===== src/rtl/vga_timing_pkg.sv =====
// VGA timing defaults, pattern mode codes and colour constants
// shared by vga_if and the pattern generator.
package vga_timing_pkg;

    localparam int VGA_H_ACTIVE = 640;
    localparam int VGA_H_TOTAL  = 800;
    localparam int VGA_V_ACTIVE = 480;
    localparam int VGA_V_TOTAL  = 525;

    typedef enum logic [1:0] {
        MODE_SOLID = 2'd0,
        MODE_BARS  = 2'd1,
        MODE_CHECK = 2'd2,
        MODE_BOX   = 2'd3
    } mode_t;

    localparam logic [11:0] C_WHITE   = 12'hFFF;
    localparam logic [11:0] C_YELLOW  = 12'hFF0;
    localparam logic [11:0] C_CYAN    = 12'h0FF;
    localparam logic [11:0] C_GREEN   = 12'h0F0;
    localparam logic [11:0] C_MAGENTA = 12'hF0F;
    localparam logic [11:0] C_RED     = 12'hF00;
    localparam logic [11:0] C_BLUE    = 12'h00F;
    localparam logic [11:0] C_BLACK   = 12'h000;

    function automatic logic [11:0] barColour(input logic [2:0] idx);
        logic [11:0] c;
        c = C_BLACK;
        unique case (idx)
            3'd0: c = C_WHITE;
            3'd1: c = C_YELLOW;
            3'd2: c = C_CYAN;
            3'd3: c = C_GREEN;
            3'd4: c = C_MAGENTA;
            3'd5: c = C_RED;
            3'd6: c = C_BLUE;
            3'd7: c = C_BLACK;
        endcase
        return c;
    endfunction

endpackage


===== src/rtl/vga_pixel_counter.sv =====
// Horizontal/vertical raster counters preloaded LEAD pixels ahead
// so the generator stays aligned with the registered vga_if input.
module vga_pixel_counter
    import vga_timing_pkg::*;
#(
    parameter int H_ACTIVE = VGA_H_ACTIVE,
    parameter int H_TOTAL  = VGA_H_TOTAL,
    parameter int V_ACTIVE = VGA_V_ACTIVE,
    parameter int V_TOTAL  = VGA_V_TOTAL,
    parameter int LEAD     = 1
) (
    input  logic                       clkIn,
    input  logic                       rstIn,
    output logic [$clog2(H_TOTAL)-1:0] hCnt,
    output logic [$clog2(V_TOTAL)-1:0] vCnt,
    output logic                       lineEnd,
    output logic                       frameStart,
    output logic                       active
);

    localparam int HW = $clog2(H_TOTAL);
    localparam int VW = $clog2(V_TOTAL);

    localparam logic [HW-1:0] H_LAST = HW'(H_TOTAL - 1);
    localparam logic [VW-1:0] V_LAST = VW'(V_TOTAL - 1);
    localparam logic [HW-1:0] H_ACT  = HW'(H_ACTIVE);
    localparam logic [VW-1:0] V_ACT  = VW'(V_ACTIVE);

    assign lineEnd    = (hCnt == H_LAST);
    assign frameStart = (hCnt == '0) && (vCnt == '0);
    assign active     = (hCnt < H_ACT) && (vCnt < V_ACT);

    always_ff @(posedge clkIn or negedge rstIn) begin
        if (!rstIn) begin
            hCnt <= HW'(LEAD);
            vCnt <= '0;
        end else if (lineEnd) begin
            hCnt <= '0;
            vCnt <= (vCnt == V_LAST) ? '0 : vCnt + VW'(1);
        end else begin
            hCnt <= hCnt + HW'(1);
        end
    end

endmodule


===== src/rtl/vga_pattern_gen.sv =====
// Selectable VGA test pattern source feeding vga_if.
// Define VGA_PATTERN_BORDER_EN to draw a white frame on the active edge.
module vga_pattern_gen
    import vga_timing_pkg::*;
#(
    parameter int H_ACTIVE   = VGA_H_ACTIVE,
    parameter int H_TOTAL    = VGA_H_TOTAL,
    parameter int V_ACTIVE   = VGA_V_ACTIVE,
    parameter int V_TOTAL    = VGA_V_TOTAL,
    parameter int LEAD       = 1,
    parameter int BOX_SIZE   = 32,
    parameter int CHECK_LOG2 = 5
) (
    input  logic        clkIn,
    input  logic        rstIn,
    input  logic [1:0]  modeIn,
    input  logic [11:0] colourIn,
    output logic [3:0]  vgaROut,
    output logic [3:0]  vgaGOut,
    output logic [3:0]  vgaBOut,
    output logic        activeOut,
    output logic        frameStartOut
);

    localparam int HW = $clog2(H_TOTAL);
    localparam int VW = $clog2(V_TOTAL);

    localparam logic [HW-1:0] X_MAX    = HW'(H_ACTIVE - BOX_SIZE);
    localparam logic [VW-1:0] Y_MAX    = VW'(V_ACTIVE - BOX_SIZE);
    localparam logic [HW-1:0] BOX_H    = HW'(BOX_SIZE);
    localparam logic [VW-1:0] BOX_V    = VW'(BOX_SIZE);
    localparam logic [HW-1:0] BAR_LAST = HW'(H_ACTIVE / 8 - 1);

    logic [HW-1:0] hCnt;
    logic [VW-1:0] vCnt;
    logic          lineEnd;
    logic          frameStart;
    logic          active;

    mode_t         modeReg;
    mode_t         modeNow;
    logic [11:0]   colourReg;
    logic [11:0]   colourNow;
    logic [7:0]    frameCnt;

    logic [HW-1:0] boxX;
    logic [HW-1:0] boxXNext;
    logic [HW-1:0] boxXNow;
    logic [VW-1:0] boxY;
    logic [VW-1:0] boxYNext;
    logic [VW-1:0] boxYNow;
    logic          dirX;
    logic          dirXNext;
    logic          dirY;
    logic          dirYNext;
    logic          inBox;

    logic [HW-1:0] barCnt;
    logic [2:0]    barIdx;
    logic          border;
    logic [11:0]   pix;

    vga_pixel_counter #(
        .H_ACTIVE (H_ACTIVE),
        .H_TOTAL  (H_TOTAL),
        .V_ACTIVE (V_ACTIVE),
        .V_TOTAL  (V_TOTAL),
        .LEAD     (LEAD)
    ) uCounter (
        .clkIn      (clkIn),
        .rstIn      (rstIn),
        .hCnt       (hCnt),
        .vCnt       (vCnt),
        .lineEnd    (lineEnd),
        .frameStart (frameStart),
        .active     (active)
    );

`ifdef VGA_PATTERN_BORDER_EN
    localparam logic [HW-1:0] H_EDGE = HW'(H_ACTIVE - 1);
    localparam logic [VW-1:0] V_EDGE = VW'(V_ACTIVE - 1);

    assign border = active &&
        (hCnt == '0 || hCnt == H_EDGE ||
         vCnt == '0 || vCnt == V_EDGE);
`else
    assign border = 1'b0;
`endif

    // Pixel (0,0) already sees the settings being latched this cycle.
    always_comb begin
        modeNow   = frameStart ? mode_t'(modeIn) : modeReg;
        colourNow = frameStart ? colourIn : colourReg;

        boxXNext = dirX ? boxX + HW'(1) : boxX - HW'(1);
        boxYNext = dirY ? boxY + VW'(1) : boxY - VW'(1);

        dirXNext = dirX;
        if (boxXNext == X_MAX) dirXNext = 1'b0;
        else if (boxXNext == '0) dirXNext = 1'b1;

        dirYNext = dirY;
        if (boxYNext == Y_MAX) dirYNext = 1'b0;
        else if (boxYNext == '0) dirYNext = 1'b1;

        boxXNow = frameStart ? boxXNext : boxX;
        boxYNow = frameStart ? boxYNext : boxY;

        inBox = (hCnt >= boxXNow) && (hCnt < boxXNow + BOX_H) &&
                (vCnt >= boxYNow) && (vCnt < boxYNow + BOX_V);

        pix = C_BLACK;
        if (active) begin
            unique case (modeNow)
                MODE_SOLID: pix = colourNow;
                MODE_BARS:  pix = barColour(barIdx);
                MODE_CHECK: pix = (hCnt[CHECK_LOG2] ^ vCnt[CHECK_LOG2])
                                  ? C_WHITE : C_BLACK;
                MODE_BOX:   pix = inBox ? colourNow : C_BLACK;
            endcase
        end
        if (border) pix = C_WHITE;
    end

    always_ff @(posedge clkIn or negedge rstIn) begin
        if (!rstIn) begin
            vgaROut       <= '0;
            vgaGOut       <= '0;
            vgaBOut       <= '0;
            activeOut     <= 1'b0;
            frameStartOut <= 1'b0;
            modeReg       <= MODE_SOLID;
            colourReg     <= '0;
            frameCnt      <= '0;
            boxX          <= '0;
            boxY          <= '0;
            dirX          <= 1'b1;
            dirY          <= 1'b1;
            barCnt        <= '0;
            barIdx        <= '0;
        end else begin
            {vgaROut, vgaGOut, vgaBOut} <= pix;
            activeOut     <= active;
            frameStartOut <= frameStart;

            if (frameStart) begin
                modeReg   <= mode_t'(modeIn);
                colourReg <= colourIn;
                frameCnt  <= frameCnt + 8'd1;
                boxX      <= boxXNext;
                boxY      <= boxYNext;
                dirX      <= dirXNext;
                dirY      <= dirYNext;
            end

            // Bar counters track the pixel at the current hCnt.
            if (lineEnd) begin
                barCnt <= '0;
                barIdx <= '0;
            end else if (barCnt == BAR_LAST) begin
                barCnt <= '0;
                barIdx <= barIdx + 3'd1;
            end else begin
                barCnt <= barCnt + HW'(1);
            end
        end
    end

endmodule


===== config.mk =====
export PLATFORM = asap7
export DESIGN_NAME = vga_pattern_gen
export DESIGN_NICKNAME = d
export VERILOG_FILES = /design/src/rtl/vga_timing_pkg.sv /design/src/rtl/vga_pixel_counter.sv /design/src/rtl/vga_pattern_gen.sv
export SDC_FILE = /design/constraint.sdc
export NUM_CORES = 1
export LEC_CHECK = 0
export ABC_AREA = 1
export BUFFER_PORTS_ARGS = -buffer_cell BUFx2_ASAP7_75t_R
export CORE_MARGIN = 0.75
export CORE_UTILIZATION = 50
export CORNER = BC
export DETAILED_ROUTE_END_ITERATION = 8
export PLACE_DENSITY_LB_ADDON = 0.12
export SYNTH_ARGS = -nofsm -noshare
export SYNTH_HDL_FRONTEND = slang
export SYNTH_HIERARCHICAL = 1
export SYNTH_MINIMUM_KEEP_SIZE = 0
export SYNTH_SLANG_ARGS = --single-unit

===== constraint.sdc =====
# times in ps, capacitances in fF
create_clock -name clkIn -period 470 [get_ports clkIn]
set_input_delay 23.5 -clock clkIn [delete_from_list [all_inputs] [get_ports clkIn]]
set_output_delay 23.5 -clock clkIn [all_outputs]
set_load 10 [all_outputs]

==> results.toml, run 1 <==
[run_status]
status = "finished, final reports clean"

[grt]
grtUsagem4_pct = 1.72
m2_usage_pct = 22.2
overflow = 0
grt_max_degree = 58
grt_pass1_vias = 6471
grt-busiest-layer = "M2"
groute.usage.overall_pct = 9.24
grt_util_m3_pct = 19.2
grt_pass1_wl_microns = 2980

[setup_path]
cp-start-kind = "flop"
cp.required_ps = 514
reg2reg_to = "vgaROut[0]$_DFF_PN0_"
path_max_fanout = 13
r2r-start = "dirX$_DFFE_PN1P_"
critPathCaptureType = "flop"
rr_worst_depth = 17
crit_arrival_ps = 458
path_class = "flop to flop"
r2r_slack_ps = 56

[synthesis]
yosysSeqAreaShare_pct = 31.2
async_flop_share_pct = 100
syn_area_sq_um = 101
syn_inst = 785
synth_warnings = 33
synth_area_per_cell_sq_um = 0.128
synth_seq_cells = 83
synthFlopType = "DFFASRHQNx1"
ys_types = 38

[clock_tree]
ctsRootBufferMaster = "BUFx4"
clkLatencyLatePin_ps = 50
h-tree-depth = 3
cts_tree = "built"
cts_sinks = 83
cts_hold_buf = 14
cts.path.max_buffers = 2
cts_buffers = 9
path_clk_slew_ps = 24
cts_setup_buffers = 0
cts_resized = 0

[timing]
post-route-period-util_pct = 88.1
drv_slew = 0
timing.hold.ws_ps = 5.90
timing.fmax_ghz = 2.41
skew_ps = 4.24
setup_viol = 0
rsz0062_at_grt = "false"
hold_viol = 0
worst_pin_slew_ps = 228
fin_crit_ps = 414
tns_ps = 0
maxSlewHeadroom_pct = 28.9

[place]
port_buffers = 29
place_hpwl_microns = 1400
gp_congestion = 0.582
placed_cell_area_sq_um = 108
placedCellCount = 986

[layout]
layout_commonest_cell = "INVx1"
final_nets = 925
fin_area_sq_um = 111
final_cells = 1016
antenna_cells = 0
layout-drive-gt1-share_pct = 22.5
syn_to_final_growth_pct = 10.3
final_cell_mix = "INVx1, NAND2x1, DFFASRHQNx1, TIEHIx1, AOI21x1"

[routing]
drtPass1Iterations = 2
wl_per_cell_microns = 1.75
drc = 0
routed_via_density = 6.63
ant_nets = 0
finalWirelength_microns = 1780
via_count = 6733
dr.first_iter.drc_count = 118

[min_path]
hp-class = "input port to flop"
hold_start = "colourIn[6]"
min_delay_path_depth = 5
hold_path_end = "colourReg[6]$_DFF_PN0_"

[floorplan]
io_pins = 30
start_util_pct = 50.7
die_w_microns = 15.7
core_sq_um = 199
die-area_sq_um = 246
core.rowCount = 52
die_y_microns = 15.7

[job]
maxCapViolCount = 0

[power_and_ir_drop]
p_per_area_nw_per_um2 = 3910
ir_drop_uv = 1660
p_total_mw = 0.434
p_leak_nw = 65.7
## final cells by class
type	count	area, sq um
Fill cell	1065	87.6
Multi-Input combinational cell	545	60.9
Sequential cell	83	31.5
Inverter	132	6.02
Timing Repair Buffer	53	4.07
Tie cell	83	3.63
Tap cell	104	3.03
Clock buffer	10	1.15
Clock inverter	6	0.846
## synthesized netlist by cell type (3+ instances only)
| cell | count | area (sq um) |
|---|---|---|
| OR4x1 | 3 | 0.306 |
| OR5x1 | 3 | 0.350 |
| NAND3x1 | 29 | 4.65 |
| XNOR2x2 | 14 | 2.25 |
| OA21x2 | 20 | 2.04 |
| NAND2x1 | 96 | 8.40 |
| DFFASRHQNx1 | 83 | 31.5 |
| MAJx2 | 6 | 0.787 |
| AND2x2 | 28 | 2.45 |
| INVx2 | 5 | 0.292 |
| NOR2x1 | 72 | 6.30 |
| NOR2x2 | 3 | 0.437 |
| NOR3x1 | 10 | 1.60 |
| OAI21x1 | 60 | 7.00 |
| AND5x1 | 4 | 0.467 |
| AO21x1 | 33 | 2.89 |
| AOI21x1 | 80 | 9.33 |
| OR2x2 | 6 | 0.525 |
| AND3x1 | 20 | 1.75 |
| NAND2x2 | 4 | 0.583 |
| BUFx2 | 14 | 1.02 |
| XOR2x2 | 44 | 7.06 |
| INVx1 | 124 | 5.42 |
| BUFx6f | 6 | 0.875 |
## flip-flops by register name, indices dropped and copies added, names as in the netlist, 2 cells and up
name / flops
barCnt: 10
boxY: 10
vgaBOut: 4
uCounter/hCnt: 10
colourReg: 12
modeReg: 2
barIdx: 3
vgaROut: 4
vgaGOut: 4
boxX: 10
uCounter/vCnt: 10
## per-layer routing
layer  up-vias  wire [microns]
M2        3811             715
M3         245             926
M6           0               0
M7           -               0
M1        2650               -
M5           0              33
M4          27             106
## power by group
part	switching, mW	internal (mW)
logic	0.0353	0.0145
registers	0.00167	0.200
clock network	0.111	0.0714
## worst max-delay path, cell delays in order (launching register included)
cell	delay (ps)
DFFASRHQNx1	85
INVx2	39
FAx1	28
INVx1	18
NOR2x1	13
AOI21x1	11
OAI21x1	11
XOR2x2	24
AOI21x1	21
OAI21x1	14
NOR2x1	11
XOR2x2	29
AOI21x1	11
NAND2x1	15
AOI21x1	10
BUFx3	27
NAND3x1	17
AOI21x1	8
## worst max path at each step
stage	from	endpoint	slack, ps	cells after the start
6_report	dirX$_DFFE_PN1P_	vgaROut[0]$_DFF_PN0_	56	17
5_1_grt	dirX$_DFFE_PN1P_	vgaGOut[2]$_DFF_PN0_	42	17
4_1_cts	dirX$_DFFE_PN1P_	vgaROut[2]$_DFF_PN0_	61	17
3_5_place_dp	uCounter/vCnt[9]$_DFFE_PN0P_	vgaGOut[2]$_DFF_PN0_	64	21
2_1_floorplan	uCounter/vCnt[7]$_DFFE_PN0P_	vgaGOut[0]$_DFF_PN0_	81	15
3_3_place_gp	dirX$_DFFE_PN1P_	vgaROut[0]$_DFF_PN0_	68	17
## metrics by stage
| stage | util [%] | setup WS (ps) |
|---|---|---|
| finish | 55.9 | 55.9 |
| global route | 55.9 | 41.6 |
| CTS | 55.9 | 61.1 |
| detailed placement | 54.4 | 63.8 |
| global placement | 54.4 | 68.2 |
| floorplan | - | 81.2 |
## logic make-up (layout without fill, tap and decap cells)
group                    Yosys count  count (layout)  synth area share, %
XOR/XNOR                          60              60                 9.58
AO/OA/AOI/OAI                    197             197                 21.7
adder cells (fa/ha/maj)            8               8                 1.19
AND/OR/NAND/NOR                  280             280                 27.8
buffers and inverters            155             201                 8.35
other                              2              83               0.0869
flip-flops                        83              83                 31.2
Power figures use the tool's default switching activity.
==> inputs of run 2 (changes only) <==
--- a/config.mk
+++ b/config.mk
@@ -7,7 +7,8 @@
 export LEC_CHECK = 0
 export ABC_AREA = 1
 export BUFFER_PORTS_ARGS = -buffer_cell BUFx2_ASAP7_75t_R
-export CORE_MARGIN = 0.75
+export CELL_PAD_IN_SITES_DETAIL_PLACEMENT = 0
+export CELL_PAD_IN_SITES_GLOBAL_PLACEMENT = 1
 export CORE_UTILIZATION = 50
 export CORNER = BC
 export DETAILED_ROUTE_END_ITERATION = 8
==> run 2 against run 1 <==
Against the previous run: wire length increased by 1.2%; critical path depth is 2 higher; global-route usage shrank 0.54 points; sequential share of layout area grew 0.063 points; final cell count barely moved; largest cell class unchanged; largest power group unchanged.
==> results.toml, run 2 (same netlist as run 1, synthesis figures left out) <==
[clock_tree]
ctsRootBufferMaster = "BUFx4"
cts_buffers = 9
cts_tree = "built"
path_clk_slew_ps = 23
h-tree-depth = 3
cts.path.max_buffers = 2
cts_sinks = 83
clkLatencyLatePin_ps = 50
cts_setup_buffers = 0
cts_resized = 0

[min_path]
min_delay_path_depth = 5
hold_path_end = "colourReg[2]$_DFF_PN0_"
hold_start = "colourIn[2]"
hp-class = "input port to flop"

[place]
port_buffers = 29
placed_cell_area_sq_um = 108
dp_slack_ps = 57.3
place_hpwl_microns = 1380
gp_congestion = 0.562
placedCellCount = 985

[setup_path]
crit_arrival_ps = 458
reg2reg_to = "vgaROut[2]$_DFF_PN0_"
cp_cell_sequence = "INVx1, OR5x1, NOR3x2, BUFx6f, XNOR2x2, NAND2x1, MAJx2, MAJx2, INVx1, OAI21x1, NOR2x1, OAI21x1, NAND2x1, OAI21x1, AOI21x1, AOI21x1, BUFx6f, NAND3x1, AOI21x1"
cp.required_ps = 508
cpPeakStageDelay_ps = 58
critPathCaptureType = "flop"
r2r-start = "uCounter/vCnt[9]$_DFFE_PN0P_"
r2r_slack_ps = 50
slowest_stage = "DFFASRHQNx1"
path_class = "flop to flop"
path_max_fanout = 40
rr_worst_depth = 19
cp-start-kind = "flop"

[layout]
antenna_cells = 0
syn_to_final_growth_pct = 10.1
fin_area_sq_um = 111
final_cell_mix = "INVx1, NAND2x1, DFFASRHQNx1, TIEHIx1, AOI21x1"
layout_commonest_cell = "INVx1"
final_nets = 924
layout-drive-gt1-share_pct = 22.4
largest_reg_flops = 12
fin_util_pct = 55.8
top_register = "colourReg"
final_cells = 1015

[timing]
maxSlewHeadroom_pct = 41.3
timing.fmax_ghz = 2.38
timing.hold.ws_ps = 6.70
rsz0062_at_grt = "false"
drv_slew = 0
hold_viol = 0
post-route-period-util_pct = 89.4
layout_setup_ws_ps = 49.8
worst_pin_slew_ps = 188
fin_crit_ps = 420
skew_ps = 4.21
tns_ps = 0
setup_viol = 0

[floorplan]
die_y_microns = 16.2
core.rowCount = 52
die-area_sq_um = 262
io_pins = 30
start_util_pct = 50.7
die_w_microns = 16.2
core_sq_um = 199

[grt]
grt_pass1_vias = 6360
groute.usage.overall_pct = 8.70
grt_pass1_wl_microns = 3010
grt_max_degree = 54
overflow = 0

[power_and_ir_drop]
switchingPower_mw = 0.145
internal-power_mw = 0.272
p_leak_nw = 65.4
p_sw_share_pct = 34.7
p_total_mw = 0.418
seq_power_share_pct = 48.2
clkPwrFrac_pct = 39.8
p_per_area_nw_per_um2 = 3770
comb_power_share_pct = 12.0
ir_drop_uv = 2150

[routing]
ant_nets = 0
dr.first_iter.drc_count = 87
via_count = 6671
finalWirelength_microns = 1800
wl_per_cell_microns = 1.78
routed_via_density = 6.57
drtPass1Iterations = 4
drc = 0

[run_status]
status = "finished, final reports clean"

[job]
maxCapViolCount = 0
## run 2: cell types whose count changed in the layout (fill, tap and decap cells not counted), sizes merged
cell  delta
BUF      -1
## run 2: final cells by class
| type | count | area, sq um |
|---|---|---|
| tie | 83 | 3.63 |
| inverter | 132 | 6.02 |
| tap | 104 | 3.03 |
| sequential | 83 | 31.5 |
| timing repair buffer | 52 | 4.04 |
| multi-input combinational | 545 | 60.9 |
| clock buffer | 10 | 0.991 |
| clock inverter | 6 | 0.787 |
| fill | 1079 | 87.8 |
## run 2: worst max path at each step
stage                                             from              endpoint  cells past startpoint
final                     uCounter/vCnt[9]$_DFFE_PN0P_  vgaROut[2]$_DFF_PN0_                     19
after CTS                 uCounter/vCnt[9]$_DFFE_PN0P_  vgaROut[2]$_DFF_PN0_                     15
after global routing      uCounter/vCnt[9]$_DFFE_PN0P_  vgaBOut[3]$_DFF_PN0_                     19
after floorplan           uCounter/vCnt[7]$_DFFE_PN0P_  vgaGOut[0]$_DFF_PN0_                     15
after global placement    uCounter/vCnt[9]$_DFFE_PN0P_  vgaBOut[3]$_DFF_PN0_                     19
after detailed placement  uCounter/vCnt[9]$_DFFE_PN0P_  vgaROut[2]$_DFF_PN0_                     19
## run 2: metal layers
metal	part of all wire (%)	wire length [microns]	GRT usage [%]
M7	0	0	0
M6	0	0	0
M5	1.6	28	1.63
M4	5.4	98	1.66
M3	53	950	18.4
M2	40	725	20.5
## run 2: worst max-delay path: cells and delay by family, from the launching register on
kind            cells  cell delay (ps)
buf+inv             4               85
flops               1               58
compound gates      6               82
fa+ha+maj           2               36
simple gates        6               92
xor+xnor            1               36
## run 2: power groups by stage
stage	Sequential, mW	Clock (mW)	Combinational [mW]
2_1_floorplan	0.207	0	0.0333
3_3_place_gp	0.207	0	0.0471
3_5_place_dp	0.208	0	0.0474
4_1_cts	0.201	0.169	0.0501
5_1_grt	0.202	0.177	0.0526
6_report	0.201	0.166	0.0500
## run 2: timing repair
action / in CTS / in global routing
hold buffers: 14 / 0
endpoints found under the setup margin: 0 / 0
hold endpoints to repair: 14 / 0
==> inputs of run 3 (changes only) <==
--- a/config.mk
+++ b/config.mk
@@ -5,7 +5,6 @@
 export SDC_FILE = /design/constraint.sdc
 export NUM_CORES = 1
 export LEC_CHECK = 0
-export ABC_AREA = 1
 export BUFFER_PORTS_ARGS = -buffer_cell BUFx2_ASAP7_75t_R
 export CELL_PAD_IN_SITES_DETAIL_PLACEMENT = 0
 export CELL_PAD_IN_SITES_GLOBAL_PLACEMENT = 1
@@ -13,6 +12,7 @@
 export CORNER = BC
 export DETAILED_ROUTE_END_ITERATION = 8
 export PLACE_DENSITY_LB_ADDON = 0.12
+export SKIP_CTS_REPAIR_TIMING = 1
 export SYNTH_ARGS = -nofsm -noshare
 export SYNTH_HDL_FRONTEND = slang
 export SYNTH_HIERARCHICAL = 1
==> run 3 against run 2 <==
Against the previous run: sequential share of layout area up 4.9 points; worst hold slack worse by 4.1 ps; critical path depth down 5; maximum frequency down 3.9%; via count down 11%; global-route usage down 0.23 points; sequential power about the same; design area down 15%; synthesized cell count down 21%; synthesized area down 16%; power about the same.
==> results.toml, run 3 <==
[layout]
top_register = "colourReg"
regArea_sq_um = 31.5
layout-drive-gt1-share_pct = 34.6
multiInputGateArea_sq_um = 46.3
final_cell_mix = "DFFASRHQNx1, TIEHIx1, INVx1"
syn_to_final_growth_pct = 11.3
final_nets = 762
largest_reg_flops = 12
nFillCells = 893
antenna_cells = 0

[job]
maxCapViolCount = 0

[timing]
tns_ps = 0
drv_slew = 0
fin_crit_ps = 437
hold_viol = 0
setup_viol = 0
timing.fmax_ghz = 2.29
layout_setup_ws_ps = 32.9
worst_pin_slew_ps = 210
skew_ps = 3.35
rsz0062_at_grt = "false"
maxSlewHeadroom_pct = 34.2
post-route-period-util_pct = 93.0

[min_path]
min_delay_path_depth = 3
hold_start = "colourIn[1]"
hold_path_end = "colourReg[1]$_DFF_PN0_"
hp-class = "input port to flop"

[routing]
ant_nets = 0
via_count = 5934
routed_via_density = 7.04
dr.first_iter.drc_count = 147
drc = 0
wl_per_cell_microns = 1.84
finalWirelength_microns = 1550
drtPass1Iterations = 3

[floorplan]
core_sq_um = 164
io_pins = 30
die_w_microns = 15.0
core.rowCount = 47
die_y_microns = 15.0
start_util_pct = 51.6
die-area_sq_um = 226

[synthesis]
synth_area_per_cell_sq_um = 0.136
yosysTopAreaCell = "DFFASRHQNx1"
synth_common_cells = "DFFASRHQNx1, INVx1, OA21x2, NAND2x1, XNOR2x2"
synth_top_area_share_pct = 37.1
synthFlopType = "DFFASRHQNx1"
syn_inst = 624
post-synth-top-count-cell = "DFFASRHQNx1"
yosys-top-cells-area = "DFFASRHQNx1, XNOR2x2, OA21x2"
async_flop_share_pct = 100
yosysSeqAreaShare_pct = 37.1
synth_seq_cells = 83
syn_area_sq_um = 84.8
ys_types = 44
synth_warnings = 33

[setup_path]
crit_start = "uCounter/vCnt[1]$_DFFE_PN0P_"
reg2reg_to = "vgaROut[1]$_DFF_PN0_"
critPathCaptureType = "flop"
rr_worst_depth = 14
path_class = "flop to flop"
cp.required_ps = 506
crit_arrival_ps = 473
r2r_slack_ps = 33
cp-start-kind = "flop"
r2r-start = "uCounter/vCnt[1]$_DFFE_PN0P_"
path_max_fanout = 13

[run_status]
status = "finished, final reports clean"

[clock_tree]
ctsRootBufferMaster = "BUFx4"
h-tree-depth = 3
clkLatencyLatePin_ps = 49
cts.path.max_buffers = 2
cts_tree = "built"
cts_sinks = 83
path_clk_slew_ps = 20
cts_buffers = 9

[place]
gp_congestion = 0.572
port_buffers = 29
place_hpwl_microns = 1130
dp_slack_ps = 39.3

[grt]
grt_max_degree = 60
grt_pass1_vias = 5300
grt_pass1_wl_microns = 2530
groute.usage.overall_pct = 8.47
overflow = 0

[power_and_ir_drop]
p_per_area_nw_per_um2 = 4420
ir_drop_uv = 1440
p_leak_nw = 55.2
-- run 3: stage by stage --
step / power (mW) / cell area [sq um] / hold WS [ps] / std cells / utilization [%]
2_1_floorplan: 0.240 / 88.3 / -2.29 / 705 / -
3_3_place_gp: 0.254 / 91.0 / 40.8 / 802 / 55.3
3_5_place_dp: 0.254 / 91.0 / 40.9 / 802 / 55.3
4_1_cts: 0.416 / 92.6 / -13.9 / 818 / 56.3
5_1_grt: 0.431 / 94.4 / 1.12 / 843 / 57.4
6_report: 0.417 / 94.4 / 2.63 / 843 / 57.4
-- run 3: how the worst max path moves through the flow --
stage / end / slack [ps] / depth (start not counted)
final: vgaROut[1]$_DFF_PN0_ / 33 / 14
after global routing: vgaROut[1]$_DFF_PN0_ / 20 / 14
after CTS: vgaROut[1]$_DFF_PN0_ / 34 / 14
after detailed placement: vgaROut[1]$_DFF_PN0_ / 39 / 14
after global placement: vgaROut[1]$_DFF_PN0_ / 43 / 14
after floorplan: vgaROut[0]$_DFF_PN0_ / 59 / 17
-- run 3: cell families after synthesis --
family	count (synthesis)	share of synthesized area, %
buf+inv	119	8.20
xor+xnor	51	9.70
simple gates	218	25.1
compound gates	140	18.0
flops	83	37.1
other cells	2	0.103
fa+ha+maj	11	1.87
-- run 3: report_power, final --
group | leakage (nW) | total, mW | internal [mW] | switching, mW
registers | 9.68 | 0.201 | 0.199 | 0.00200
logic | 44.3 | 0.0518 | 0.0192 | 0.0325
clock network | 1.22 | 0.165 | 0.0653 | 0.0993
-- run 3: final cells by class --
cell class	instances	share of cell area, %
multi-input combinational	420	49.0
sequential	83	33.3
timing repair buffer	65	5.19
inverter	82	3.97
tie	83	3.85
tap	94	2.90
clock buffer	11	1.24
clock inverter	5	0.479
-- run 3: layer usage --
layer	global-route usage [%]	vias to the layer above	routed length (microns)	part of all wire, %
M2	19.9	3353	617	40
M6	0	0	0	0
M1	-	2292	-	-
M3	17.6	267	810	52
M7	0	-	0	0
M4	1.51	22	92	5.9
M5	2.17	0	27	1.7
-- run 3: critical path, stage by stage, from the launching register on --
cell	delay, ps
DFFASRHQNx1	57
AND4x1	32
AND2x2	17
AND5x1	44
BUFx3	29
AND5x1	32
AO21x1	14
XNOR2x2	29
AND5x1	32
XOR2x2	22
AO221x1	22
AO21x1	18
OAI21x1	9
AND4x2	39
OA21x2	22
